==> src/rtl/kds_pkg.sv <==
// Shared constants and types for the kernel data shifter (KDS) loader.
package kds_pkg;

  localparam int KDS_NB_GROUPS       = 12;
  localparam int KDS_LANES           = 3;
  localparam int KDS_LOG2_RING_DEPTH = 3;
  localparam int KDS_IO_DATA_WIDTH   = 16;

  typedef struct packed {
    logic [KDS_IO_DATA_WIDTH-1:0] d1;
    logic [KDS_IO_DATA_WIDTH-1:0] d2;
    logic [KDS_IO_DATA_WIDTH-1:0] d3;
  } kds_triple_t;

  typedef enum logic [1:0] {
    IDLE  = 2'd0,
    FILL  = 2'd1,
    DRIVE = 2'd2,
    DONE  = 2'd3
  } kds_ld_state_t;

endpackage

==> src/rtl/kds_stage_buf.sv <==
// Staging register file for one ring's worth of triples: one write port,
// asynchronous read so the ring position maps straight to the lane outputs.
module kds_stage_buf
  import kds_pkg::*;
#(
  parameter int DW = KDS_IO_DATA_WIDTH,
  parameter int AW = KDS_LOG2_RING_DEPTH
) (
  input  logic                    clk,
  input  logic                    we_i,
  input  logic [AW-1:0]           waddr_i,
  input  logic [KDS_LANES*DW-1:0] wdata_i,
  input  logic [AW-1:0]           raddr_i,
  output logic [KDS_LANES*DW-1:0] rdata_o
);

  localparam int DEPTH = 1 << AW;

  logic [KDS_LANES*DW-1:0] mem_q [DEPTH];

  always_ff @(posedge clk) begin
    if (we_i) begin
      mem_q[waddr_i] <= wdata_i;
    end
  end

  assign rdata_o = mem_q[raddr_i];

endmodule

==> src/rtl/kds_loader.sv <==
// KDS producer: stages one ring of weight triples per group, then rewrites
// that group's rings position-aligned using the free-running ring phase.
module kds_loader
  import kds_pkg::*;
#(
  parameter int IO_DATA_WIDTH   = KDS_IO_DATA_WIDTH,
  parameter int NB_GROUPS       = KDS_NB_GROUPS,
  parameter int LOG2_RING_DEPTH = KDS_LOG2_RING_DEPTH
) (
  input  logic                             clk,
  input  logic                             arst_n_in,
  input  logic                             start,
  input  logic [$clog2(NB_GROUPS)-1:0]     first_group,
  input  logic [$clog2(NB_GROUPS+1)-1:0]   nb_groups,
  input  logic [IO_DATA_WIDTH-1:0]         in_d1,
  input  logic [IO_DATA_WIDTH-1:0]         in_d2,
  input  logic [IO_DATA_WIDTH-1:0]         in_d3,
  input  logic                             in_valid,
  output logic                             in_ready,
  output logic [IO_DATA_WIDTH-1:0]         v_1,
  output logic [IO_DATA_WIDTH-1:0]         v_2,
  output logic [IO_DATA_WIDTH-1:0]         v_3,
  output logic [NB_GROUPS-1:0]             LE_select,
  output logic [LOG2_RING_DEPTH-1:0]       ring_phase,
  output logic                             busy,
  output logic                             done,
  output logic                             err
);

  localparam int DW         = IO_DATA_WIDTH;
  localparam int GW         = $clog2(NB_GROUPS);
  localparam int CW         = $clog2(NB_GROUPS + 1);
  localparam int PW         = LOG2_RING_DEPTH;
  localparam int FW         = LOG2_RING_DEPTH + 1;
  localparam int RING_DEPTH = 1 << LOG2_RING_DEPTH;

  localparam logic [GW-1:0] LAST_GROUP = GW'(NB_GROUPS - 1);
  localparam logic [CW-1:0] MAX_GROUPS = CW'(NB_GROUPS);
  localparam logic [FW-1:0] FILL_LAST  = FW'(RING_DEPTH - 1);
  localparam logic [PW-1:0] PHASE_LAST = '1;

  kds_ld_state_t   state_q, state_d;
  logic [PW-1:0]   phase_q;
  logic [FW-1:0]   fill_cnt_q, fill_cnt_d;
  logic [PW-1:0]   drv_cnt_q, drv_cnt_d;
  logic [GW-1:0]   cur_group_q, cur_group_d;
  logic [CW-1:0]   remaining_q, remaining_d;
  logic            err_q, err_d;
  logic            buf_we;
  logic            driving;
  logic [3*DW-1:0] buf_rdata;

  kds_stage_buf #(
    .DW (DW),
    .AW (PW)
  ) u_stage_buf (
    .clk     (clk),
    .we_i    (buf_we),
    .waddr_i (fill_cnt_q[PW-1:0]),
    .wdata_i ({in_d1, in_d2, in_d3}),
    .raddr_i (phase_q),
    .rdata_o (buf_rdata)
  );

  always_comb begin
    state_d     = state_q;
    fill_cnt_d  = fill_cnt_q;
    drv_cnt_d   = drv_cnt_q;
    cur_group_d = cur_group_q;
    remaining_d = remaining_q;
    err_d       = err_q;
    buf_we      = 1'b0;
    unique case (state_q)
      IDLE: begin
        if (start) begin
          if ((first_group > LAST_GROUP) || (nb_groups > MAX_GROUPS)) begin
            state_d = DONE;
            err_d   = 1'b1;
          end else if (nb_groups == '0) begin
            state_d = DONE;
            err_d   = 1'b0;
          end else begin
            state_d     = FILL;
            cur_group_d = first_group;
            remaining_d = nb_groups;
            fill_cnt_d  = '0;
          end
        end
      end
      FILL: begin
        if (in_valid) begin
          buf_we     = 1'b1;
          fill_cnt_d = fill_cnt_q + FW'(1);
          if (fill_cnt_q == FILL_LAST) begin
            state_d   = DRIVE;
            drv_cnt_d = '0;
          end
        end
      end
      DRIVE: begin
        drv_cnt_d = drv_cnt_q + PW'(1);
        if (drv_cnt_q == PHASE_LAST) begin
          remaining_d = remaining_q - CW'(1);
          fill_cnt_d  = '0;
          if (remaining_q == CW'(1)) begin
            state_d = DONE;
          end else begin
            state_d     = FILL;
            cur_group_d = (cur_group_q == LAST_GROUP) ? '0 : cur_group_q + GW'(1);
          end
        end
      end
      DONE: begin
        state_d = IDLE;
        err_d   = 1'b0;
      end
      default: state_d = IDLE;
    endcase
  end

  // ring_phase must free-run from reset so it tracks the KDS ring positions.
  always_ff @(posedge clk or negedge arst_n_in) begin
    if (!arst_n_in) begin
      state_q     <= IDLE;
      phase_q     <= '0;
      fill_cnt_q  <= '0;
      drv_cnt_q   <= '0;
      cur_group_q <= '0;
      remaining_q <= '0;
      err_q       <= 1'b0;
    end else begin
      state_q     <= state_d;
      phase_q     <= phase_q + PW'(1);
      fill_cnt_q  <= fill_cnt_d;
      drv_cnt_q   <= drv_cnt_d;
      cur_group_q <= cur_group_d;
      remaining_q <= remaining_d;
      err_q       <= err_d;
    end
  end

  assign driving    = (state_q == DRIVE);
  assign in_ready   = (state_q == FILL);
  assign busy       = (state_q != IDLE);
  assign done       = (state_q == DONE);
  assign err        = err_q;
  assign ring_phase = phase_q;

  for (genvar gi = 0; gi < NB_GROUPS; gi++) begin : g_le
    assign LE_select[gi] = driving && (cur_group_q == GW'(gi));
  end

  assign v_1 = driving ? buf_rdata[3*DW-1:2*DW] : '0;
  assign v_2 = driving ? buf_rdata[2*DW-1:DW]   : '0;
  assign v_3 = driving ? buf_rdata[DW-1:0]      : '0;

endmodule

==> config.mk <==
export PLATFORM = ihp-sg13g2
export DESIGN_NAME = kds_loader
export DESIGN_NICKNAME = d
export VERILOG_FILES = /design/src/rtl/kds_pkg.sv /design/src/rtl/kds_stage_buf.sv /design/src/rtl/kds_loader.sv
export SDC_FILE = /design/constraint.sdc
export NUM_CORES = 1
export LEC_CHECK = 0
export BUFFER_PORTS_ARGS = -buffer_cell sg13g2_buf_4
export CAP_MARGIN = 20
export CELL_PAD_IN_SITES_DETAIL_PLACEMENT = 0
export CELL_PAD_IN_SITES_GLOBAL_PLACEMENT = 1
export CORE_UTILIZATION = 56
export DETAILED_ROUTE_END_ITERATION = 7
export MAX_ROUTING_LAYER = Metal4
export PLACE_DENSITY = 0.89
export SLEW_MARGIN = 10
export SYNTH_ARGS = -nofsm -noshare
export SYNTH_HDL_FRONTEND = slang
export SYNTH_SLANG_ARGS = --single-unit
==> constraint.sdc <==
create_clock -name clk -period 2.2 [get_ports clk]
set_input_delay 0.11 -clock clk [delete_from_list [all_inputs] [get_ports clk]]
set_output_delay 0.11 -clock clk [all_outputs]
set_load 0.03 [all_outputs]
* Word level (Yosys, flattened, before mapping)
Memories as Yosys holds them, arrays and structs flattened.
Cells that the tools add are included.
** Storage, ports and cells
- Memories kept :: 1
- Output and inout bits :: 67
- Flip-flop bits (word level) :: 21
- Logic and storage cells :: 107
- RAM bits :: 384
- Input bits :: 60
** Memory list
- u_stage_buf.mem_q :: depth 8, bits a word 48, rd ports 1, clocked after Yosys merged registers in 0, write ports 1, RTL line kds_stage_buf.sv:19 : logic [KDS_LANES*DW-1:0] mem_q [DEPTH];
** Cells by class
- Eq/ne operators :: 25
- Order comparisons :: 2
- $add $sub $neg :: 5
- Reductions and logical operators :: 27
- Multiplexer cells :: 40
** Operator list (number)
- two-way mux 4 bit :: 15
- two-way mux 16 bit :: 3
- equality test 4 x 3 -> 1 bit (second input constant) :: 5
- equality test 4 bit (second input constant) :: 4
- one-hot mux 4 bit (2 select lines) :: 2
- two-way mux 2 bit :: 7
- logical AND 1 bit :: 12
- one-hot mux 4 bit (3 select lines) :: 1
- AND reduction 6 bit :: 2
- != test 2 bit (second input constant) :: 5
- adder 4 x 1 -> 4 bit (second input constant) :: 2
- equality test 4 x 1 -> 1 bit (second input constant) :: 2
- equality test 4 x 2 -> 1 bit (second input constant) :: 2
- greater-than comparator 4 bit (second input constant) :: 2
- zero test 4 bit :: 2
- one-hot mux 2 bit (4 select lines) :: 1
- nonzero test 2 bit :: 4
- two-way mux 1 bit :: 7
- adder 3 x 1 -> 3 bit (second input constant) :: 2
- two-way mux 3 bit :: 2
- one-hot mux 3 bit (2 select lines) :: 1
- AND reduction 3 bit :: 2
- AND reduction 5 bit :: 1
- equality test 2 bit (second input constant) :: 2
- other kinds (10) :: 11

* Depth between registers and ports, before layout
Gate-level depths: netlist of the first run.
- Depth in word-level cells :: 5
- Depth in mapped cells :: 13
- Mapped depth without buffers :: 7

* Hierarchy
Synthesis of the first run repeated with hierarchy kept, for this count alone.
** Unflattened totals
- Cells, all modules :: 1248
- Area, all modules :: 34722.1 µm²
** By module, submodules not included
- kds_stage_buf :: cells an instance 1046, area each 32031.4 µm², seq. area each 18811.7 µm², instances 1
- kds_loader :: cells an instance 202, area each 2690.6 µm², seq. area each 1028.8 µm², instances 1

* Worst setup path before layout of the first run
OpenSTA, ideal clock, no wires.
- Kind :: reg-to-reg
- Start point :: register state_q[1]
- End point :: memory u_stage_buf.mem_q[4][27] in the netlist's numbering
- Required time :: 2.078 ns
- Slack :: 0.827 ns
- Stages on the path, launching flop included :: 14
- Clock period less this slack :: 1.373 ns
- Library setup time :: 0.122 ns
- Path buffers :: 6
- Arrival time :: 1.251 ns
- Path through :: dfrbpq_1 > buf_16 > inv_8 > nand2_2 > inv_8 > nand2_2 > buf_8 > or2_1 > buf_4 > nor3_2 > buf_8 > buf_16 > buf_16 > mux2_1
** Between the ends
- Word-level cells in the longest chain between the ends :: 4
** Ends and longest elaborated chain
- start: declaration :: RTL line kds_loader.sv:42 : kds_ld_state_t state_q, state_d;
- start signal: assignment :: RTL line kds_loader.sv:132 : state_q <= state_d;
- equality test 2 x 1 -> 1 bit
- via in_ready :: RTL line kds_loader.sv:19 : output logic in_ready,
- two-way mux 1 bit :: RTL line kds_loader.sv:73 : unique case (state_q)
- two-way mux 1 bit :: RTL line kds_stage_buf.sv:22 : if (we_i) begin
- two-way mux 1 bit (implied by the code) :: RTL line kds_stage_buf.sv:23 : mem_q[waddr_i] <= wdata_i;
- end: declaration :: RTL line kds_stage_buf.sv:19
The timed path passes the listed nets, and every way through them passes these cells.

* Final worst setup path of the first run
- Start point :: register phase_q[0], in the netlist ring_phase[0]
- End point :: output v_3[7]
** Between the ends
- Word-level cells in the longest chain between the ends :: 2
** Ends and longest elaborated chain
- start: declaration :: RTL line kds_loader.sv:43 : logic [PW-1:0] phase_q;
- start signal: assignment :: RTL line kds_loader.sv:133 : phase_q <= phase_q + PW'(1);
- memory (8 x 48 bit)
- two-way mux 16 bit :: RTL line kds_loader.sv:155 : assign v_3 = driving ? buf_rdata[DW-1:0] : '0;
- end: declaration :: RTL line kds_loader.sv:22 : output logic [IO_DATA_WIDTH-1:0] v_3,
Every way passes these cells.

==> metrics, run 1 <==
outcome=finished, final reports clean; WP buf/inv=4; commonest cells in the netlist=405 x dfrbpq_1, 385 x mux2_1, 96 x mux4_1; Critical Path RT=2.09 ns; n_diodes=0; Main synth FF type=dfrbpq_1; Synth top area share=0.563; share of layout cells above drive strength 1=0.117; port buffer count=126; DP Wirelength=43600 µm; post-synth top area cell=dfrbpq_1; routability cong.=0.611; setup TNS=0 ns; clock share of power=0.228; I/O pin count=127; Power, Total=0.0269 W; # fillers=2530; Final Setup Violations=0; Tap Cells=0; CP max-delay cell=dfrbpq_1; # H-tree levels=3; CTS tree=built; relative slew slack=0.870; Setup WS pre-CTS=0.475 ns; DIE AREA=0.0817 mm²; Die Span Y=286 µm; Final Cycle Share=0.861; first-pass GRT wire length=91100 µm; Layout Nets=2002; Comb power frac=0.177; clk slew on worst S/H paths=0.03 ns; antenna violations before repair=0; Setup Skew=0.00947 ns; Crit Path Class=flop to output port; Vias/cell=5.77; min Tclk post-route=1.89 ns; vias in the first global route=12642; routed len/inst=30.3 µm; Final Hold Vio Count=0; P per Cell Area=634 mW/mm²; DRC viols=0; final setup margin=0.306 ns; Net Sw Frac=0.190; RSZ-0062 raised after global routing=false; multi-input logic area=0.0132 mm²; GRT Total Usage=0.130; YS warnings=1; Peak VDD IR=18.5 mV; Net Switching=0.00511 W; post-synth cell types=33; antenna-violating nets left=0; Worst Tran Pin Value=0.327 ns; GRT overflow=0; Final Slew Violations=0; Cell Int Power=0.0218 W; Max Fclk=528 MHz; Max Cap Viol=0; Num CTS Buffers=60; Synth Cell Area=0.0352 mm²; clock sinks=405; Yosys reg bits=405; Syn Inst Count=1339; max-fanout violation count=0; Die Span X=286 µm; Seq pwr share=0.595; syn avg cell area=26.3 µm²; clock latency on the worst-skew pair=0.34 ns; synth top area cells=dfrbpq_1 56%, mux2_1 20%, mux4_1 10%; Hold WS=0.0372 ns; CP peak stage delay=0.27 ns; crit end category=output port; WL final=59000 µm; Max Buffers Root-to-Sink=3; WP data arrival=1.78 ns; post-synthesis sequential area ratio=0.563; Core ar.=0.0616 mm²; peak fanout along the critical path=7; Hold Crit Class=input port to flop; drt pass-1 iters=4; clock root cell=buf_8; initial DRC count=453; Area growth syn-to-layout=20.4%; largest net degree at the start of global routing=9; row cnt=65; vias=11232; Leakage=1540 nW; Initial Util=0.572; CP startpoint kind=flop; CTS resizes=0; Crit path max-delay family=buffers and inverters; CP cell instances=buf_2 > buf_4 > buf_2 > mux4_1 > nand2b_1 > a21oi_1 > buf_4; Post-CTS Setup Inserts=0; Register Area=0.0198 mm²; top-count cell post-synth=dfrbpq_1
-- cell type report --
class / instances / area share
Multi-Input combinational cell: 766 / 0.311
Sequential cell: 405 / 0.468
Timing Repair Buffer: 317 / 0.0887
Clock buffer: 66 / 0.0654
Tie cell: 384 / 0.0657
Inverter: 8 / 0.00163
-- stage by stage --
stage          std cells   util  cell area [µm²]
4_1_cts             1946  0.689            42400
3_5_place_dp        1827  0.630            38800
5_1_grt             1946  0.689            42400
6_report            1946  0.689            42400
3_3_place_gp        1827  0.630            38800
2_1_floorplan       1722      -            38000
-- flip-flops by register name (all words and copies together), names as in the netlist --
register	flops
u_stage_buf.mem_q	384
cur_group_q	4
fill_cnt_q	4
remaining_q	4
drv_cnt_q	3
ring_phase	3
state_q	2
err	1
-- worst register-to-register path: stages, from the launching register on --
cell	delay, ns
dfrbpq_1	0.25
nand2_2	0.15
inv_8	0.05
nand2_2	0.10
or2_1	0.19
nor3_2	0.11
buf_1	0.26
buf_1	0.28
mux2_1	0.21
-- timing repair --
| action | CTS | global route |
|---|---|---|
| hold buffers | 53 | 0 |
| setup endpoints to repair | 0 | 0 |
| endpoints found under the hold margin | 381 | 0 |
-- metal layers --
metal / share of wire / track usage / vias to the layer above / routed length (µm)
Metal2: 0.53 / 0.222 / 5140 / 31300
Metal3: 0.47 / 0.159 / 60 / 27400
Metal4: 0.0043 / 0 / 0 / 252
Metal5: 0 / - / - / 0
Metal1: - / - / 6032 / -
-- power by group through the flow --
stage,logic [W],clock network [W],registers [W]
4_1_cts,0.00479,0.00615,0.0160
3_3_place_gp,0.00456,0,0.0160
6_report,0.00476,0.00612,0.0160
3_5_place_dp,0.00468,0,0.0161
5_1_grt,0.00518,0.00640,0.0163
2_1_floorplan,0.00402,0,0.0155
-- cell families (layout without fill, tap and decap cells) --
group,after synthesis,count (layout),synth area share
buffers and inverters,167,391,0.0622
muxes,481,481,0.302
other,1,384,0.000206
AOI/OAI and AO/OA,90,90,0.0244
xor gates and xnor gates,3,3,0.00124
DFF,405,405,0.563
and+or+nand+nor,192,192,0.0468
-- layout by cell type (no fill, tap or decap), types with 3 or more instances in the layout --
cell type      netlist  layout
nor4_1               3       3
mux2_1             385     385
buf_4                9     127
dlygate4sd3_1        0      53
nor2_1              16      16
nor2b_1              5       5
a21oi_1             54      54
buf_8               22      11
nor3_1              10      10
nand3_1              7       7
nand3b_1             5       5
inv_1                6       6
nand2_1             65      65
tiehi                1     384
a21o_1               8       8
buf_16              13      56
nand2b_1            61      61
nor2_2               3       3
o21ai_1             23      23
and2_1               7       7
buf_1               89     112
dfrbpq_1           405     405
mux4_1              96      96
buf_2               26      24
a22oi_1              4       4
or2_1                4       4
-- path summary, 6_finish.rpt --
check	startpoint	endpoint	slack, ns	depth (start not counted)
max in group asynchronous	arst_n_in	cur_group_q[2]	1.54	3
worst max-delay path	ring_phase[0]	v_3[7]	0.31	7
min in group asynchronous	arst_n_in	err	0.35	2
worst min-delay path	nb_groups[1]	remaining_q[1]	0.04	4
worst min register to register	u_stage_buf.mem_q[1][0]	u_stage_buf.mem_q[1][0]	0.31	1
worst max register to register	state_q[0]	u_stage_buf.mem_q[4][35]	0.46	8
Note: power is estimated with default switching activity, not from simulation.
==> inputs of run 2 (changes only) <==
--- a/config.mk
+++ b/config.mk
@@ -13,6 +13,7 @@
 export DETAILED_ROUTE_END_ITERATION = 7
 export MAX_ROUTING_LAYER = Metal4
 export PLACE_DENSITY = 0.89
+export REMOVE_ABC_BUFFERS = 1
 export SLEW_MARGIN = 10
 export SYNTH_ARGS = -nofsm -noshare
 export SYNTH_HDL_FRONTEND = slang
==> metrics, run 2 (synthesized netlist as in run 1, its figures left out) <==
largest net degree at the start of global routing=9; RSZ-0062 raised after global routing=false; Placement Cell Area=0.0389 mm²; Post-CTS Setup Inserts=0; clk slew on worst S/H paths=0.03 ns; Area growth syn-to-layout=20.6%; most frequent cells in the layout=405 x dfrbpq_1, 385 x mux2_1, 384 x tiehi; min Tclk post-route=1.92 ns; peak fanout along the critical path=8; antenna-violating nets left=0; Initial Util=0.572; vias in the first global route=12810; initial DRC count=427; drt pass-1 iters=4; Tap Cells=0; Layout Nets=2009; Worst Tran Pin Value=0.473 ns; vias=11213; Leakage=1530 nW; commonest non-fill, non-tap cell in the layout=dfrbpq_1; CTS tree=built; clock root cell=buf_8; Max Buffers Root-to-Sink=3; first-pass GRT wire length=92400 µm; WL final=59200 µm; GRT overflow=0; post-route design area=0.0425 mm²; largest register by flop count=u_stage_buf.mem_q; Core ar.=0.0616 mm²; n_diodes=0; routed len/inst=30.3 µm; max-fanout violation count=0; Die Span Y=286 µm; outcome=finished, final reports clean; # fillers=2557; Final Setup Violations=0; share of layout cells above drive strength 1=0.114; crit end category=output port; I/O pin count=127; relative slew slack=0.811; Final Core Density=0.690; GRT Total Usage=0.131; # H-tree levels=3; max reg flops=384; CP startpoint kind=flop; Post-Layout Cell Count=1953; port buffer count=126; setup TNS=0 ns; routability cong.=0.592; Final Slew Violations=0; Hold Crit Class=input port to flop; clock latency on the worst-skew pair=0.34 ns; Critical Path RT=2.09 ns; Final Hold Vio Count=0; Final Cycle Share=0.871; Max Cap Viol=0; Peak VDD IR=10.2 mV; row cnt=65; Num CTS Buffers=60; P per Cell Area=632 mW/mm²; DIE AREA=0.0817 mm²; Placed Cells=1835; WP data arrival=1.81 ns; clock sinks=405; DP Wirelength=43900 µm; Die Span X=286 µm; Crit Path Class=flop to output port; Max Fclk=522 MHz; DRC viols=0; antenna violations before repair=0; Setup Skew=0.0134 ns; Vias/cell=5.74
## run 2: cell types whose count changed in the layout (fill, tap and decap cells not counted), sizes merged
cell and change:
buf +8, dlygate4sd3 -1
## run 2: path summary, 6_finish.rpt
kind	startpoint	to	slack, ns	cells past startpoint
setup / recovery	ring_phase[0]	v_3[6]	0.28	5
hold / removal	first_group[2]	cur_group_q[2]	0.04	3
setup reg to reg	state_q[0]	u_stage_buf.mem_q[7][34]	0.49	7
hold reg to reg	u_stage_buf.mem_q[5][19]	u_stage_buf.mem_q[5][19]	0.31	1
max in group asynchronous	arst_n_in	fill_cnt_q[1]	1.33	4
min in group asynchronous	arst_n_in	remaining_q[2]	0.34	2
## run 2: repair_timing
action | 4_1_cts | 5_1_grt
resized for setup | 0 | 1
endpoints found under the setup margin | 0 | 8
hold endpoints to repair | 367 | 0
hold buffers | 52 | 0
## run 2: cell type report
class | count | area [µm²] | share of cell area
Multi-Input combinational cell | 766 | 13200 | 0.311
Sequential cell | 405 | 19800 | 0.467
Inverter | 8 | 68.9 | 0.00162
Timing Repair Buffer | 324 | 3830 | 0.0900
Clock buffer | 66 | 2780 | 0.0653
Tie cell | 384 | 2790 | 0.0656
## run 2: layer usage
layer | up-vias | global-route usage | wire, µm
Metal1 | 6051 | - | -
Metal2 | 5073 | 0.228 | 31500
Metal3 | 89 | 0.159 | 27100
Metal4 | 0 | 0 | 630
Metal5 | - | - | 0
## run 2: report_power, final
group | total (W) | internal (W) | switching, W
Clock | 0.00610 | 0.00400 | 0.00209
Combinational | 0.00478 | 0.00303 | 0.00175
Sequential | 0.0160 | 0.0147 | 0.00125
Total | 0.0269 | 0.0218 | 0.00509
## run 2: through the flow
step | total power (W) | setup WS, ns | hold slack (ns)
finish | 0.0269 | 0.283 | 0.0375
global route | 0.0279 | 0.105 | 0.00511
CTS | 0.0270 | 0.0944 | 0.00507
detailed placement | 0.0208 | 0.470 | 0.307
global placement | 0.0205 | 0.493 | 0.305
floorplan | 0.0195 | -2.02 | 0.207
## run 2: worst max-delay path, cell delays in order (launching register included)
cell and delay (ns):
dfrbpq_1 0.35, buf_1 0.45, mux4_1 0.29, nand2_1 0.09
a21oi_1 0.14, buf_4 0.16
==> inputs of run 3 (changes only) <==
--- a/config.mk
+++ b/config.mk
@@ -12,8 +12,9 @@
 export CORE_UTILIZATION = 56
 export DETAILED_ROUTE_END_ITERATION = 7
 export MAX_ROUTING_LAYER = Metal4
-export PLACE_DENSITY = 0.89
+export PLACE_DENSITY_LB_ADDON = 0.12
 export REMOVE_ABC_BUFFERS = 1
+export SETUP_SLACK_MARGIN = 0.4
 export SLEW_MARGIN = 10
 export SYNTH_ARGS = -nofsm -noshare
 export SYNTH_HDL_FRONTEND = slang
==> metrics, run 3 (synthesized netlist as in run 1, its figures left out) <==
outcome=finished, final reports clean; vias in the first global route=12642; clk slew on worst S/H paths=0.03 ns; DP Wirelength=42800 µm; routability cong.=0.577; Peak VDD IR=7.38 mV; WP data arrival=1.89 ns; Max Cap Viol=0; Max Fclk=594 MHz; Metal3 WL=26600 µm; Final Slew Violations=0; Leakage=1510 nW; Critical Path RT=2.41 ns; clock sinks=405; Core ar.=0.0616 mm²; largest register by flop count=u_stage_buf.mem_q; row cnt=65; routed len/inst=29.7 µm; peak fanout along the critical path=8; max-fanout violation count=0; P per Cell Area=629 mW/mm²; HP Start=first_group[2]; Placement Cell Area=0.0389 mm²; DR top layer=Metal4; CP startpoint kind=flop; n_diodes=0; clock root cell=buf_8; post-route design area=0.0427 mm²; Die Span X=286 µm; antenna-violating nets left=0; port buffer count=126; DRC viols=0; commonest non-fill, non-tap cell in the layout=dfrbpq_1; Num CTS Buffers=60; Die Span Y=286 µm; DIE AREA=0.0817 mm²; min Tclk post-route=1.68 ns; Crit Path Class=flop to flop; Vias/cell=5.73; Hold WS=0.0365 ns; Setup Skew=0.00816 ns; Hold EP=cur_group_q[2]; drt pass-1 iters=4; Area growth syn-to-layout=21.2%; vias=11197; clock latency on the worst-skew pair=0.33 ns; reg2reg start=state_q[1]; relative slew slack=0.842; GRT Total Usage=0.127; max reg flops=384; Final Hold Vio Count=0; Metal4 WL=349 µm; Power, Total=0.0269 W; Max Buffers Root-to-Sink=3; Final Cycle Share=0.766; Final Setup Violations=0; Reg2Reg Setup Slack=0.52 ns; Initial Util=0.572; wire length on Metal2=31100 µm; hold depth=3; GRT overflow=0; largest net degree at the start of global routing=9; RR Endpoint=u_stage_buf.mem_q[6][45]; Placed Cells=1832; share of layout cells above drive strength 1=0.132; Worst Tran Pin Value=0.396 ns; Post-Layout Cell Count=1954; most frequent cells in the layout=402 x dfrbpq_1, 385 x mux2_1, 384 x tiehi; Hold Crit Class=input port to flop; Tap Cells=0; RSZ-0062 raised after global routing=false; initial DRC count=398; Layout Nets=2010; # H-tree levels=3; first-pass GRT wire length=89800 µm; Final Core Density=0.693; WL final=58100 µm; antenna violations before repair=0; CTS tree=built; Register-to-Register Path Depth=9; I/O pin count=127; crit end category=flop
==> run 3: how the worst max path moves through the flow <==
stage | start | end
floorplan | state_q[1] | u_stage_buf.mem_q[0][0]
global placement | state_q[1] | u_stage_buf.mem_q[0][44]
detailed placement | state_q[1] | u_stage_buf.mem_q[1][36]
CTS | ring_phase[0] | v_1[15]
global route | state_q[1] | u_stage_buf.mem_q[0][43]
finish | state_q[1] | u_stage_buf.mem_q[6][45]
==> run 3: critical path, cell delays in order, from the launching register on <==
cell,delay (ns)
dfrbpq_2,0.24
inv_8,0.04
nand2_2,0.11
inv_8,0.05
nand2_2,0.10
or2_1,0.19
nor2_2,0.27
buf_8,0.17
buf_2,0.19
mux2_1,0.20
==> run 3: metal layers <==
layer	vias up	track usage
Metal4	0	0.0000524
Metal1	6045	-
Metal5	-	-
Metal2	5083	0.217
Metal3	69	0.157
==> run 3: repair_timing <==
action	CTS	global route
setup endpoints to repair	51	37
gates resized for setup	13	13
hold buffers	51	2
setup buffers	3	0
hold endpoints to repair	363	7
==> run 3: power breakdown <==
part           total [W]  internal [W]  switching (W)
Clock            0.00612       0.00400        0.00212
Sequential        0.0160        0.0147        0.00122
Combinational    0.00477       0.00306        0.00171
Total             0.0269        0.0218        0.00505
==> run 3: per-stage QoR <==
step	worst slack, ns	TNS [ns]
after floorplan	-2.02	-373.23
after global placement	0.491	0
after detailed placement	0.465	0
after CTS	0.392	0
after global routing	0.400	0
final	0.515	0
==> run 3: area by class of cell <==
class | instances | area (µm²)
Multi-Input combinational cell | 766 | 13200
Timing Repair Buffer | 325 | 4000
Clock buffer | 66 | 2780
Inverter | 8 | 68.9
Fill cell | 2597 | 18900
Tie cell | 384 | 2790
Sequential cell | 405 | 19800
